File: config.mk
export PLATFORM = asap7
export DESIGN_NAME = inv_trans_divider
export DESIGN_NICKNAME = d
export VERILOG_FILES = /design/src/rtl/inv_trans_divider.sv
export SDC_FILE = /design/constraint.sdc
export NUM_CORES = 1
export LEC_CHECK = 0
export BUFFER_PORTS_ARGS = -buffer_cell BUFx2_ASAP7_75t_R
export CAP_MARGIN = 40
export CELL_PAD_IN_SITES_DETAIL_PLACEMENT = 1
export CELL_PAD_IN_SITES_GLOBAL_PLACEMENT = 1
export CORE_UTILIZATION = 54
export CORNER = BC
export CTS_CLUSTER_DIAMETER = 10
export CTS_CLUSTER_SIZE = 8
export DETAILED_ROUTE_END_ITERATION = 10
export PLACE_DENSITY_LB_ADDON = 0.1
export SYNTH_ARGS = -nofsm -noshare
export SYNTH_HDL_FRONTEND = slang
export SYNTH_SLANG_ARGS = --single-unit
File: constraint.sdc
# times in ps, capacitances in fF
create_clock -name clk -period 770 [get_ports clk]
set_input_delay 77 -clock clk [delete_from_list [all_inputs] [get_ports clk]]
set_output_delay 77 -clock clk [all_outputs]
set_load 2 [all_outputs]
File: src/rtl/inv_trans_divider.sv
// Iterative restoring divider producing 1/t (Q2.6) from a Q0.8 transmission, one quotient bit per clock.
// Optional round-to-nearest is enabled by defining INV_TRANS_ROUND_EN; otherwise the result is truncated.
module inv_trans_divider #(
    parameter int unsigned T_MIN = 64
) (
    input  logic       clk,
    input  logic       rst,
    input  logic [7:0] trans_in,
    input  logic       in_valid,
    output logic       in_ready,
    output logic [7:0] inv_trans,
    output logic       out_valid,
    input  logic       out_ready,
    output logic       clamp_flag,
    output logic       busy
);

    typedef enum logic [1:0] {
        IDLE,
        CALC,
        DONE
    } state_t;

    state_t      state_q, state_d;
    logic [7:0]  teff_q, teff_d;
    logic        clamp_q, clamp_d;
    logic [15:0] rem_q, rem_d;
    logic [14:0] quo_q, quo_d;
    logic [3:0]  cnt_q, cnt_d;
    logic [7:0]  inv_q, inv_d;

    logic [7:0]  tMin;
    logic        needClamp;
    logic [15:0] remShift;
    logic        take;
    logic [15:0] remNext;
    logic [14:0] quoNext;
    logic [15:0] quoFinal;
    logic [7:0]  resultSat;

    assign tMin      = T_MIN[7:0];
    assign needClamp = (trans_in < tMin);

    // The dividend is 2^14, so the only bit shifted in is a one on the first step.
    // A bit falling out of the remainder top means the shifted value already exceeds t_eff.
    assign remShift = {rem_q[14:0], (cnt_q == 4'd14)};
    assign take     = rem_q[15] | (remShift >= {8'b0, teff_q});
    assign remNext  = take ? (remShift - {8'b0, teff_q}) : remShift;
    assign quoNext  = quo_q | ({14'b0, take} << cnt_q);

`ifdef INV_TRANS_ROUND_EN
    logic roundUp;
    assign roundUp  = ({remNext, 1'b0} >= {9'b0, teff_q});
    assign quoFinal = {1'b0, quoNext} + {15'b0, roundUp};
`else
    assign quoFinal = {1'b0, quoNext};
`endif

    assign resultSat = ((teff_q == 8'd0) || (quoFinal > 16'd255)) ? 8'hFF : quoFinal[7:0];

    always_ff @(posedge clk or posedge rst) begin
        if (rst) begin
            state_q <= IDLE;
            teff_q  <= 8'd0;
            clamp_q <= 1'b0;
            rem_q   <= 16'd0;
            quo_q   <= 15'd0;
            cnt_q   <= 4'd0;
            inv_q   <= 8'd0;
        end else begin
            state_q <= state_d;
            teff_q  <= teff_d;
            clamp_q <= clamp_d;
            rem_q   <= rem_d;
            quo_q   <= quo_d;
            cnt_q   <= cnt_d;
            inv_q   <= inv_d;
        end
    end

    always_comb begin
        state_d = state_q;
        teff_d  = teff_q;
        clamp_d = clamp_q;
        rem_d   = rem_q;
        quo_d   = quo_q;
        cnt_d   = cnt_q;
        inv_d   = inv_q;
        case (state_q)
            IDLE: begin
                if (in_valid) begin
                    teff_d  = needClamp ? tMin : trans_in;
                    clamp_d = needClamp;
                    rem_d   = 16'd0;
                    quo_d   = 15'd0;
                    cnt_d   = 4'd14;
                    state_d = CALC;
                end
            end
            CALC: begin
                rem_d = remNext;
                quo_d = quoNext;
                cnt_d = cnt_q - 4'd1;
                if (cnt_q == 4'd0) begin
                    cnt_d   = 4'd0;
                    inv_d   = resultSat;
                    state_d = DONE;
                end
            end
            DONE: begin
                if (out_ready) begin
                    state_d = IDLE;
                end
            end
            default: state_d = IDLE;
        endcase
    end

    assign in_ready   = (state_q == IDLE);
    assign out_valid  = (state_q == DONE);
    assign busy       = (state_q != IDLE);
    assign inv_trans  = inv_q;
    assign clamp_flag = clamp_q;

endmodule

Word-level counts from Yosys, hierarchy flattened
Cells that the tools add are included.
- $add $sub $neg: 2
- magnitude comparators: 3
- equality and inequality tests: 6
- shifts and indexed selects: 1
- muxes and demuxes: 14
- bitwise logic cells: 2
- reduce and logical (&&, ||, !) cells: 10
- operator list (cell ; count):
    $mux W16 ; 2
    $pmux W16 S2 ; 1
    $pmux W15 S2 ; 1
    $ge A16 B8 Y1 ; 1
    $mux W8 ; 2
    $sub A16 B8 Y16 ; 1
    $gt A15 B8 Y1 const B ; 1
    $mux W15 ; 1
    $or A15 B15 Y15 ; 1
    $shl A1 B4 Y15 ; 1
    $logic_not A8 Y1 ; 1
    $lt A8 B7 Y1 const B ; 1
    $mux W4 ; 2
    $pmux W4 S2 ; 1
    $mux W2 ; 3
    $pmux W2 S3 ; 1
    $reduce_and A2 Y1 ; 3
    $eq A4 B4 Y1 const B ; 1
    $logic_not A4 Y1 ; 1
    $ne A2 B2 Y1 const B ; 2
    $reduce_bool A2 Y1 ; 2
    $sub A4 B1 Y4 const B ; 1
    $reduce_and A3 Y1 ; 1
    $eq A2 B1 Y1 const B ; 1
    5 further kinds ; 5
- bits in registers: 54
- output and inout bits: 12
- logic and storage cells: 45

Longest topological paths before layout
Gate-level depths: netlist of run 1.
- word-level depth: 8
- gate-level depth with buffers: 13
- depth with buffers taken out: 11

Least setup slack after synthesis of run 1
No wires, ideal clock.
- path kind: register to register
- start point: register cnt_q[2]
- end point: register inv_q[1], in the netlist inv_trans[1]
- arrival: 290.3 ps
- slack: 464.9 ps
- cell stages (with the launch flop): 14
- clock period less this slack: 305.1 ps
- path through: DFFASRHQNx1 > BUFx6f > NOR2x2 > AND3x1 > OR2x2 > FAx1 > INVx1 > AO221x1 > AND4x1 > OR2x2 > OA21x2 > OR5x1 > BUFx3 > OA31x2
- cells in the longest elaborated chain, start to end: 8
- ends and longest elaborated chain (what ; line ; text):
    start: declaration ; 29 ; logic [3:0] cnt_q, cnt_d;
    start signal: assignment ; 76 ; cnt_q <= cnt_d;
    $eq A4 B4 Y1 ; 46 ; assign remShift = {rem_q[14:0], (cnt_q == 4'd14)};
    $ge A16 B8 Y1 ; 47 ; assign take = rem_q[15] | (remShift >= {8'b0, teff_q});
    $or A1 B1 Y1 ; 47 ;
    $shl A1 B4 Y15 ; 49 ; assign quoNext = quo_q | ({14'b0, take} << cnt_q);
    $or A15 B15 Y15 ; 49 ;
    $gt A15 B8 Y1 ; 59 ; assign resultSat = ((teff_q == 8'd0) || (quoFinal > 16'd255)) ? 8'hFF : quoFinal[7:0];
    $logic_or A1 B1 Y1 ; 59 ;
    $mux W8 ; 59 ;
    end signal: assignment ; 77 ; inv_q <= inv_d;
    end: declaration ; 30 ; logic [7:0] inv_q, inv_d;
Parallel ways exist; a longest one is shown, timed or not.
A chain may end at the register's enable or synchronous reset.

Final worst setup path of run 1
- start point: register cnt_q[2]
- end point: register inv_q[3], in the netlist inv_trans[3]
Same word-level chain as after synthesis.

==> impl_results.md, run 1 <==
* Status: finished, final reports clean
* Crit start category: register
* Cell taking the most area after synthesis: DFFASRHQNx1
* Slowest cell on the critical path: DFFASRHQNx1
* Clk slew on worst S/H paths at 37 ps
* Total Die Area at 130 um2
* Multi-input logic area at 23.3 um2
* Post-Syn Area at 47.6 um2
* Register area share after synthesis at 43.0%
* Final ANT Viol Nets at 0
* HP Class: reg2reg
* Inserted Diodes at 0
* Total grt overflow at 0
* WP buf/inv at 1
* Fin crit period at 357 ps
* Layout Skew at 4.98 ps
* Die Span Y at 11.4 um
* Worst skew pair latency at 44 ps
* Hold depth at 1
* Setup tns final at 0 ps
* Worst Tran Pin Value at 139 ps
* M2 WL at 357 um
* Fin nets at 399
* CP Cell Sequence: NOR2x2, AND3x1, OR2x2, FAx1, INVx1, AO221x1, AND4x1, NOR2x2, NAND2x2, AND4x1, OA31x2
* Critical path arrival at 389 ps
* Placed Instances at 446
* Slew Viols, Final at 0
* Global-route usage over all layers at 9.22%
* Root buffer cell: BUFx2
* Cell Count, Final, Fillers Out at 453
* Max clock buf depth at 2
* Starting DRT DRC Count at 86
* Ys Warns at 1
* Hold_sp: rem_q[15]
* Core area at 85.8 um2
* Synth area leaders: DFFASRHQNx1 (43%), AO21x1 (5.3%), XNOR2x2 (5.1%), INVx1 (4.2%), AO32x1 (3.4%)
* Hold-fix buffers, CTS at 0
* Remaining DRCs at 0
* Post-DP HPWL at 692 um
* Top delay family on crit path: simple AND/OR/NAND/NOR gates
* Routed vias at 3126
* Max layer used: M5
* First-pass GRT wire length at 1500 um
* Sink Count at 54
* Post-synth cell types at 38
* Most frequent cells in the layout: DFFASRHQNx1 (54), TIEHIx1 (54), INVx1 (46), AO21x1 (29), BUFx2 (28)
* Detailed Routing Iterations Pass 1 at 4
* # setup viols final at 0
* Pleak at 24.9 nW
* Placer Congestion at 0.536
* RSZ-0062 raised after global routing: false
* Number of CTS-inserted buffers at 5
* Share of cells above drive strength 1 at 24.2%
* Die X at 11.4 um
* Asr flop ratio synth at 100%
* Slew margin rel. at 56.6%
* Final wirelength at 935 um
* Maximum number of pins on one net before global-route repair at 55
* Worst Hold Endpoint: rem_q[15]
* FP Rows at 34
* Fin. Hold Viols at 0
* Reg-to-reg endpoint: inv_trans[3]
* Number of global-route vias before repair at 3007
* Post-CTS Setup Repair Bufs at 0
* R2R cell count at 11
* Fillers at 615
* WL/cell at 2.06 um
* Port buffer count at 23
* Reg2Reg Launch Point: cnt_q[2]
* Critical path capture point type: register
* Area grow syn2layout at 10.5%
* F_max at 2.80 GHz
* PostCTS Resize Cnt at 0
* Cell count after synthesis at 319
* M3 wire length at 470 um
* Post-synth top flop: DFFASRHQNx1
* Worst Path Max Fanout at 15
* # Max-Cap Violations at 0
* Starting Density at 55.5%
* Final cycle utilization of the critical path at 46.4%
* Seq cells post-synth at 54
* Power Density at 14500 mW/mm2
* Max incr delay on CP at 74 ps
* Worst endpoint required time at 802 ps
* Routed vias/inst at 6.90
* Worst setup path category: reg2reg
* Worst vdd ir at 0.00342 V
* Post-Syn Area per Cell at 0.149 um2
* Seq. cell area at 20.5 um2
* IO Pins at 24
* R2r setup slk at 413 ps
* CTS tree: done
* Post-synth top area share at 43.0%
* M4 WL at 87 um
* H-tree depth at 2
[state kept, by name, summed over array words and instances, names as in the netlist]
register and cells:
inv_trans 8, clamp_flag 1, teff_q 8, rem_q 16, state_q 2, quo_q 15, cnt_q 4
[worst max-delay path by stage]
stage,startpoint,to,slack [ps],depth (start not counted)
floorplan,cnt_q[2],inv_trans[1],465,13
global placement,cnt_q[3],inv_trans[3],427,11
detailed placement,cnt_q[3],inv_trans[3],421,11
CTS,cnt_q[2],inv_trans[3],415,11
global route,cnt_q[2],inv_trans[3],399,11
finish,cnt_q[2],inv_trans[3],413,11
[per-layer routing]
layer / vias up / global-route usage, %
M7: - / 0
M6: 0 / 0
M5: 0 / 1.66
M4: 22 / 2.17
M3: 161 / 18.9
M2: 1772 / 22.2
M1: 1171 / -
[final cells by class]
type / instances / area share (%)
well taps: 68 / 3.77
multi-input cells: 200 / 44.3
repair buffers: 24 / 3.36
flip-flops and latches: 54 / 38.9
clock inverters: 1 / 0.194
tie cells: 54 / 4.49
inverters: 46 / 3.83
clock buffers: 6 / 1.14
[cells in the mapped netlist (2+ instances only)]
master       instances
OR2x2                3
BUFx6f               6
OA31x2               3
OAI21x1              4
DFFASRHQNx1         54
BUFx3                2
NOR2x1               6
AND2x2              11
OA21x2              16
OAI22x1             10
AOI21x1              7
OR3x1                2
AND5x2               2
INVx1               46
MAJx2                2
AO32x1              14
AO221x1              2
NAND2x1             15
XNOR2x2             15
AND3x1              14
FAx1                 2
XOR2x1               5
XOR2x2               2
BUFx2               10
AND4x1              14
NOR2x2               2
AO21x1              29
OA22x2               2
AO22x1               9
OR5x1                2
[through the flow]
| step | hold WS, ps | setup WS, ps | utilization, % | power [mW] | cell area (um2) |
|---|---|---|---|---|---|
| 2_1_floorplan | 36.6 | 465 | - | 0.671 | 49.9 |
| 3_3_place_gp | 38.7 | 427 | 60.5 | 0.703 | 51.9 |
| 3_5_place_dp | 38.5 | 421 | 60.5 | 0.712 | 51.9 |
| 4_1_cts | 38.7 | 415 | 61.3 | 0.763 | 52.6 |
| 5_1_grt | 37.2 | 399 | 61.3 | 0.788 | 52.6 |
| 6_report | 38.9 | 413 | 61.3 | 0.763 | 52.6 |
[power breakdown]
| group | switching [mW] | internal, mW | total [mW] |
|---|---|---|---|
| clock | 0.0343 | 0.0191 | 0.0534 |
| combinational | 0.222 | 0.248 | 0.470 |
| sequential | 0.0600 | 0.180 | 0.240 |
| total | 0.316 | 0.447 | 0.763 |
[cells by family after synthesis]
kind of cell	count (synthesis)	synth area share [%]
adders and majority gates	4	1.41
xor gates and xnor gates	23	7.94
AOI/OAI and AO/OA	99	24.0
and+or+nand+nor	74	15.6
other	1	0.0919
buffers and inverters	64	7.97
DFF	54	43.0
No activity file was read; power rests on OpenSTA's default activity.
==> run 2, diff against run 1 <==
CORE_UTILIZATION = 50   (was 54)
clock period = 360 ps   (was 770 ps; I/O delays follow)
==> run 2 against run 1 <==
Global-route usage fell by 0.49 points. Design area increased by 1.7%. Clock power grew 120%. Clock skew increased by 1.8 ps. Non-clock buffer count grew 10. Sequential power up 100%. Final cell count increased by 2.9%. Via count grew 5.4%. Sequential cell count unchanged. Largest power group unchanged.
==> impl_results.md, run 2 (same netlist as run 1, synthesis figures left out) <==
* Worst setup path category: reg2reg
* First-pass GRT wire length at 1550 um (+3.3%)
* Final cycle utilization of the critical path at 93.7% (+47 points)
* M2 WL at 369 um (+3.4%)
* Sink Count at 54 (unchanged)
* Starting DRT DRC Count at 56 (-35%)
* Most frequent cells in the layout: DFFASRHQNx1 (54), TIEHIx1 (54), INVx1 (46), BUFx2 (34), AO21x1 (29)
* Global-route usage over all layers at 8.72% (-0.49 points)
* Hold Slack at 2.38 ps (-36.5 ps)
* Worst endpoint required time at 392 ps (-410 ps)
* Crit start category: register
* Worst skew pair latency at 45 ps (+2 ps)
* WL/cell at 2.04 um (-1.1%)
* Net Sw Power at 0.680 mW (+120%)
* Final ANT Viol Nets at 0 (unchanged)
* # setup viols final at 0 (unchanged)
* Hold depth at 3 (+2)
* Placer Congestion at 0.541 (+0.97%)
* Starting Density at 51.8% (-3.7 points)
* Fin. Hold Viols at 0 (unchanged)
* R2r setup slk at 23 ps (-390 ps)
* Worst vdd ir at 0.00736 V (+120%)
* Post-CTS Setup Repair Bufs at 0 (unchanged)
* Maximum number of pins on one net before global-route repair at 55 (unchanged)
* Number of CTS-inserted buffers at 5 (unchanged)
* Post-DP Area at 52.3 um2 (+0.79%)
* H-tree depth at 2 (unchanged)
* Pint at 0.958 mW (+110%)
* Fin crit period at 337 ps (-19.9 ps)
* Die Span Y at 11.8 um (+3.2%)
* Max clock buf depth at 2 (unchanged)
* Routed vias at 3294 (+5.4%)
* Top Registers: rem_q x16, quo_q x15
* CTS tree: done
* Status: finished, final reports clean
* Total grt overflow at 0 (unchanged)
* Reg-to-reg endpoint: inv_trans[2]
* Slew margin rel. at 48.7% (-7.8 points)
* Routed vias/inst at 7.07 (+2.4%)
* Reg2Reg Launch Point: cnt_q[1]
* Detailed Routing Iterations Pass 1 at 4 (unchanged)
* Root buffer cell: BUFx2
* Largest Register: rem_q
* PostCTS Resize Cnt at 0 (unchanged)
* Worst Hold Endpoint: state_q[1]
* HP Class: in2reg
* Die X at 11.8 um (+3.2%)
* M4 WL at 81 um (-6.9%)
* # Max-Cap Violations at 0 (unchanged)
* Clk slew on worst S/H paths at 37 ps (about the same)
* Hold-fix buffers, CTS at 6 (+6)
* Setup tns final at 0 ps (unchanged)
* Core area at 91.9 um2 (+7.1%)
* Max incr delay on CP at 53 ps (-21 ps)
* M3 wire length at 479 um (+1.9%)
* Switching share of total power at 41.5% (+0.051 points)
* FP Rows at 35 (+2.9%)
* Inserted Diodes at 0 (unchanged)
* Final wirelength at 951 um (+1.7%)
* Final instance area at 53.5 um2 (+1.7%)
* Max FFs per register at 16 (unchanged)
* F_max at 2.96 GHz (+5.9%)
* Number of global-route vias before repair at 3117 (+3.7%)
* Power Density at 30600 mW/mm2 (+110%)
* Final core area utilization at 58.2% (-3.1 points)
* RSZ-0062 raised after global routing: false
* Worst Path Max Fanout at 15 (unchanged)
* Total Die Area at 138 um2 (+6.6%)
* Slew Viols, Final at 0 (unchanged)
* CP Cell Sequence: INVx1, AND3x1, OR2x2, FAx1, INVx1, AO221x1, AND4x1, NOR2x2, NAND2x2, AND4x1, OA31x2
* Comb power frac at 63.1% (+1.5 points)
* Post-DP HPWL at 700 um (+1.3%)
* Remaining DRCs at 0 (unchanged)
* R2R cell count at 11 (unchanged)
* Fin nets at 409 (+2.5%)
* Critical path arrival at 370 ps (-20 ps)
* Worst Tran Pin Value at 164 ps (+25.0 ps)
* Clk pwr share at 7.3% (+0.3 points)
* Pleak at 25.5 nW (+2.6%)
* Share of cells above drive strength 1 at 26.3% (+2.1 points)
* Sequential fraction of design power at 29.6% (-1.8 points)
* IO Pins at 24 (unchanged)
* Layout Skew at 6.78 ps (+1.81 ps)
* Port buffer count at 23 (unchanged)
* Critical path capture point type: register
* Area grow syn2layout at 12.4%
* Slowest cell on the critical path: DFFASRHQNx1
* Hold_sp: out_ready
run 2: cell types whose count changed in the layout (fill, tap and decap cells not counted), sizes merged:
cell | before | now
BUF | 30 | 40
INV | 47 | 48
run 2: power groups by stage:
stage | combinational (mW) | clock, mW | sequential (mW)
after floorplan | 0.965 | 0 | 0.469
after global placement | 1.02 | 0 | 0.490
after detailed placement | 1.03 | 0 | 0.493
after CTS | 1.03 | 0.121 | 0.485
after global routing | 1.08 | 0.127 | 0.493
final | 1.03 | 0.119 | 0.485
run 2: per-layer routing:
metal / part of all wire [%] / vias up / global-route usage (%)
M1: - / 1194 / -
M2: 39 / 1896 / 20.8
M3: 50 / 181 / 18.2
M4: 8.5 / 23 / 1.67
M5: 2.2 / 0 / 1.75
M6: 0 / 0 / 0
M7: 0 / - / 0
run 2: through the flow:
step	setup WS, ps	power (mW)	cells
after global routing	8.72	1.70	466
after floorplan	54.9	1.43	372
after detailed placement	29.2	1.52	452
final	22.6	1.64	466
after CTS	23.3	1.64	466
after global placement	34.2	1.51	452
run 2: area by class of cell:
type                    count  area [um2]
tie cells                  54        2.36
clock buffers               6       0.598
inverters                  46        2.01
well taps                  70        2.04
fillers                   650        38.4
flip-flops and latches     54        20.5
clock inverters             2       0.175
multi-input cells         200        23.3
repair buffers             34        2.55
run 2: how the worst max path moves through the flow:
stage                     startpoint      endpoint  slack (ps)  depth (start not counted)
after floorplan             cnt_q[2]  inv_trans[1]          55                         13
after global placement      cnt_q[1]  inv_trans[1]          34                         11
after detailed placement    cnt_q[1]  inv_trans[1]          29                         11
after CTS                   cnt_q[1]  inv_trans[1]          23                         11
after global routing        cnt_q[1]  inv_trans[3]           9                         11
final                       cnt_q[1]  inv_trans[2]          23                         11
run 2: worst max-delay path: cells and delay by family, from the launching register on:
family                   cells  cell delay (ps)
AO/OA/AOI/OAI                2               49
adder cells (fa/ha/maj)      1               19
buffers and inverters        2               34
flip-flops                   1               53
AND/OR/NAND/NOR              6              166
==> run 3, diff against run 2 <==
CORE_UTILIZATION = 54   (was 50)
clock period = 410 ps   (was 360 ps; I/O delays follow)
==> run 3 against run 2 <==
Via count is 1.2% lower. Sequential cell count stayed put. Critical path depth stayed put. Largest cell class unchanged. Clock skew is 1.7 ps lower. Critical path type unchanged. Register-to-register slack better by 34 ps. First-iteration DRC count is 66% higher. Maximum frequency is 4.6% lower. Core utilization is 3.3 points higher. Clock-buffer cell count stayed put. Power is 13% lower. Highest routed layer unchanged.
==> impl_results.md, run 3 (same netlist as run 1, synthesis figures left out) <==
* Post-DP HPWL at 690 um (-1.5%)
* Fin crit period at 354 ps (+16.3 ps)
* Final worst slack at 56.3 ps (+33.7 ps)
* Worst skew pair latency at 44 ps (about the same)
* Fin. Hold Viols at 0 (unchanged)
* Max clock buf depth at 2 (unchanged)
* Maximum number of pins on one net before global-route repair at 55 (unchanged)
* CP Cell Sequence: NOR2x2, AND3x1, OR2x2, FAx1, INVx1, AO221x1, AND4x1, NOR2x2, NAND2x2, AND4x1, OA31x2
* RSZ-0062 raised after global routing: false
* Net Sw Power at 0.598 mW (-12%)
* Max incr delay on CP at 74 ps (+20 ps)
* Core area at 85.8 um2 (-6.6%)
* Worst vdd ir at 0.00676 V (-8.1%)
* WL/cell at 2.08 um (+1.9%)
* Fin nets at 399 (-2.4%)
* Worst Path Max Fanout at 15 (unchanged)
* Worst setup path category: reg2reg
* Slew Viols, Final at 0 (unchanged)
* Starting DRT DRC Count at 93 (+66%)
* Total grt overflow at 0 (unchanged)
* Total Die Area at 130 um2 (-6.2%)
* Clk pwr share at 7.0% (-0.3 points)
* HP Class: in2reg
* Hold-fix buffers, CTS at 0 (-6)
* Placement Setup Slack at 61.6 ps (+32.4 ps)
* Die Span Y at 11.4 um (-3.1%)
* Comb power frac at 61.6% (-1.5 points)
* Worst Tran Pin Value at 136 ps (-28.3 ps)
* Remaining DRCs at 0 (unchanged)
* Status: finished, final reports clean
* Power Density at 27100 mW/mm2 (-11%)
* Worst Hold Endpoint: teff_q[4]
* Port buffer count at 23 (unchanged)
* Sink Count at 54 (unchanged)
* Routed vias/inst at 7.17 (+1.4%)
* Reg2Reg Launch Point: cnt_q[2]
* Worst endpoint required time at 444 ps (+52 ps)
* Layout Skew at 5.08 ps (-1.71 ps)
* Placer Congestion at 0.541 (unchanged)
* Number of CTS-inserted buffers at 5 (unchanged)
* # setup viols final at 0 (unchanged)
* CTS tree: done
* PostCTS Resize Cnt at 0 (unchanged)
* Pleak at 24.9 nW (-2.6%)
* Pint at 0.835 mW (-13%)
* Slowest cell on the critical path: DFFASRHQNx1
* Die X at 11.4 um (-3.1%)
* Top Registers: rem_q x16, quo_q x15
* Inserted Diodes at 0 (unchanged)
* Reg-to-reg endpoint: inv_trans[1]
* Root buffer cell: BUFx2
* Sequential fraction of design power at 31.4% (+1.8 points)
* Area grow syn2layout at 11.0%
* Share of cells above drive strength 1 at 24.4% (-1.9 points)
* Clk slew on worst S/H paths at 38 ps (about the same)
* R2r setup slk at 56 ps (+34 ps)
* Final wirelength at 944 um (-0.74%)
* Most frequent cells in the layout: DFFASRHQNx1 (54), TIEHIx1 (54), INVx1 (46), AO21x1 (29), BUFx2 (28)
* Largest Register: rem_q
* Hold depth at 2 (-1)
* Critical path arrival at 388 ps (+18 ps)
* # Max-Cap Violations at 0 (unchanged)
* Post-CTS Setup Repair Bufs at 0 (unchanged)
* Final cycle utilization of the critical path at 86.3% (-7.5 points)
* Slew margin rel. at 57.6% (+8.9 points)
* F_max at 2.83 GHz (-4.6%)
* FP Rows at 34 (-2.9%)
* Starting Density at 55.5% (+3.7 points)
* Critical path capture point type: register
* Detailed Routing Iterations Pass 1 at 3 (-1)
* Number of global-route vias before repair at 3040 (-2.5%)
* Global-route usage over all layers at 9.25% (+0.53 points)
* Hold_sp: trans_in[4]
* Final ANT Viol Nets at 0 (unchanged)
* Switching share of total power at 41.8% (+0.24 points)
* Setup tns final at 0 ps (unchanged)
* H-tree depth at 2 (unchanged)
* Max FFs per register at 16 (unchanged)
* Routed vias at 3253 (-1.2%)
* First-pass GRT wire length at 1500 um (-3.4%)
* Fillers at 627 (-3.5%)
* R2R cell count at 11 (unchanged)
* Total power at 1.43 mW (-13%)
* Seq. cell area at 20.5 um2 (unchanged)
* Multi-input logic area at 23.3 um2 (unchanged)
* Crit start category: register
* IO Pins at 24 (unchanged)
## run 3: stage by stage
step | std cells | util [%] | hold WS, ps | instance area (um2)
2_1_floorplan | 372 | - | 36.6 | 49.9
3_3_place_gp | 446 | 60.5 | 38.6 | 51.9
3_5_place_dp | 446 | 60.5 | 38.7 | 51.9
4_1_cts | 454 | 61.6 | 3.89 | 52.8
5_1_grt | 454 | 61.6 | 1.46 | 52.8
6_report | 454 | 61.6 | 4.19 | 52.8
## run 3: area by class of cell
class                   instances  share of cell area, %
inverters                      46                   3.81
clock buffers                   6                   1.02
clock inverters                 2                  0.745
well taps                      68                   3.75
repair buffers                 24                   3.34
tie cells                      54                   4.47
multi-input cells             200                   44.1
flip-flops and latches         54                   38.8
## run 3: metal layers
metal  wire length [um]  part of all wire, %  global-route usage [%]  vias to the layer above
M1                    -                    -                       -                     1173
M2                  362                   38                    22.0                     1878
M3                  481                   51                    19.5                      183
M4                   84                  8.9                    1.88                       19
M5                   17                  1.8                    1.66                        0
M6                    0                    0                       0                        0
M7                    0                    0                       0                        -
## run 3: worst max path at each step
stage | start | slack (ps) | to
floorplan | cnt_q[2] | 105 | inv_trans[1]
global placement | cnt_q[3] | 67 | inv_trans[1]
detailed placement | cnt_q[3] | 62 | inv_trans[1]
CTS | cnt_q[2] | 56 | inv_trans[1]
global route | cnt_q[2] | 43 | inv_trans[1]
finish | cnt_q[2] | 56 | inv_trans[1]
## run 3: critical path: cells and delay by family (launching register included)
kind | cells | cell delay [ps]
AO/OA/AOI/OAI | 2 | 49
buffers and inverters | 1 | 15
flip-flops | 1 | 74
adder cells (fa/ha/maj) | 1 | 19
AND/OR/NAND/NOR | 7 | 182
## run 3: power by group through the flow
stage / clock (mW) / sequential [mW] / combinational, mW
final: 0.101 / 0.450 / 0.883
after global routing: 0.106 / 0.456 / 0.918
after CTS: 0.101 / 0.449 / 0.882
after detailed placement: 0 / 0.456 / 0.879
after global placement: 0 / 0.453 / 0.866
after floorplan: 0 / 0.412 / 0.848
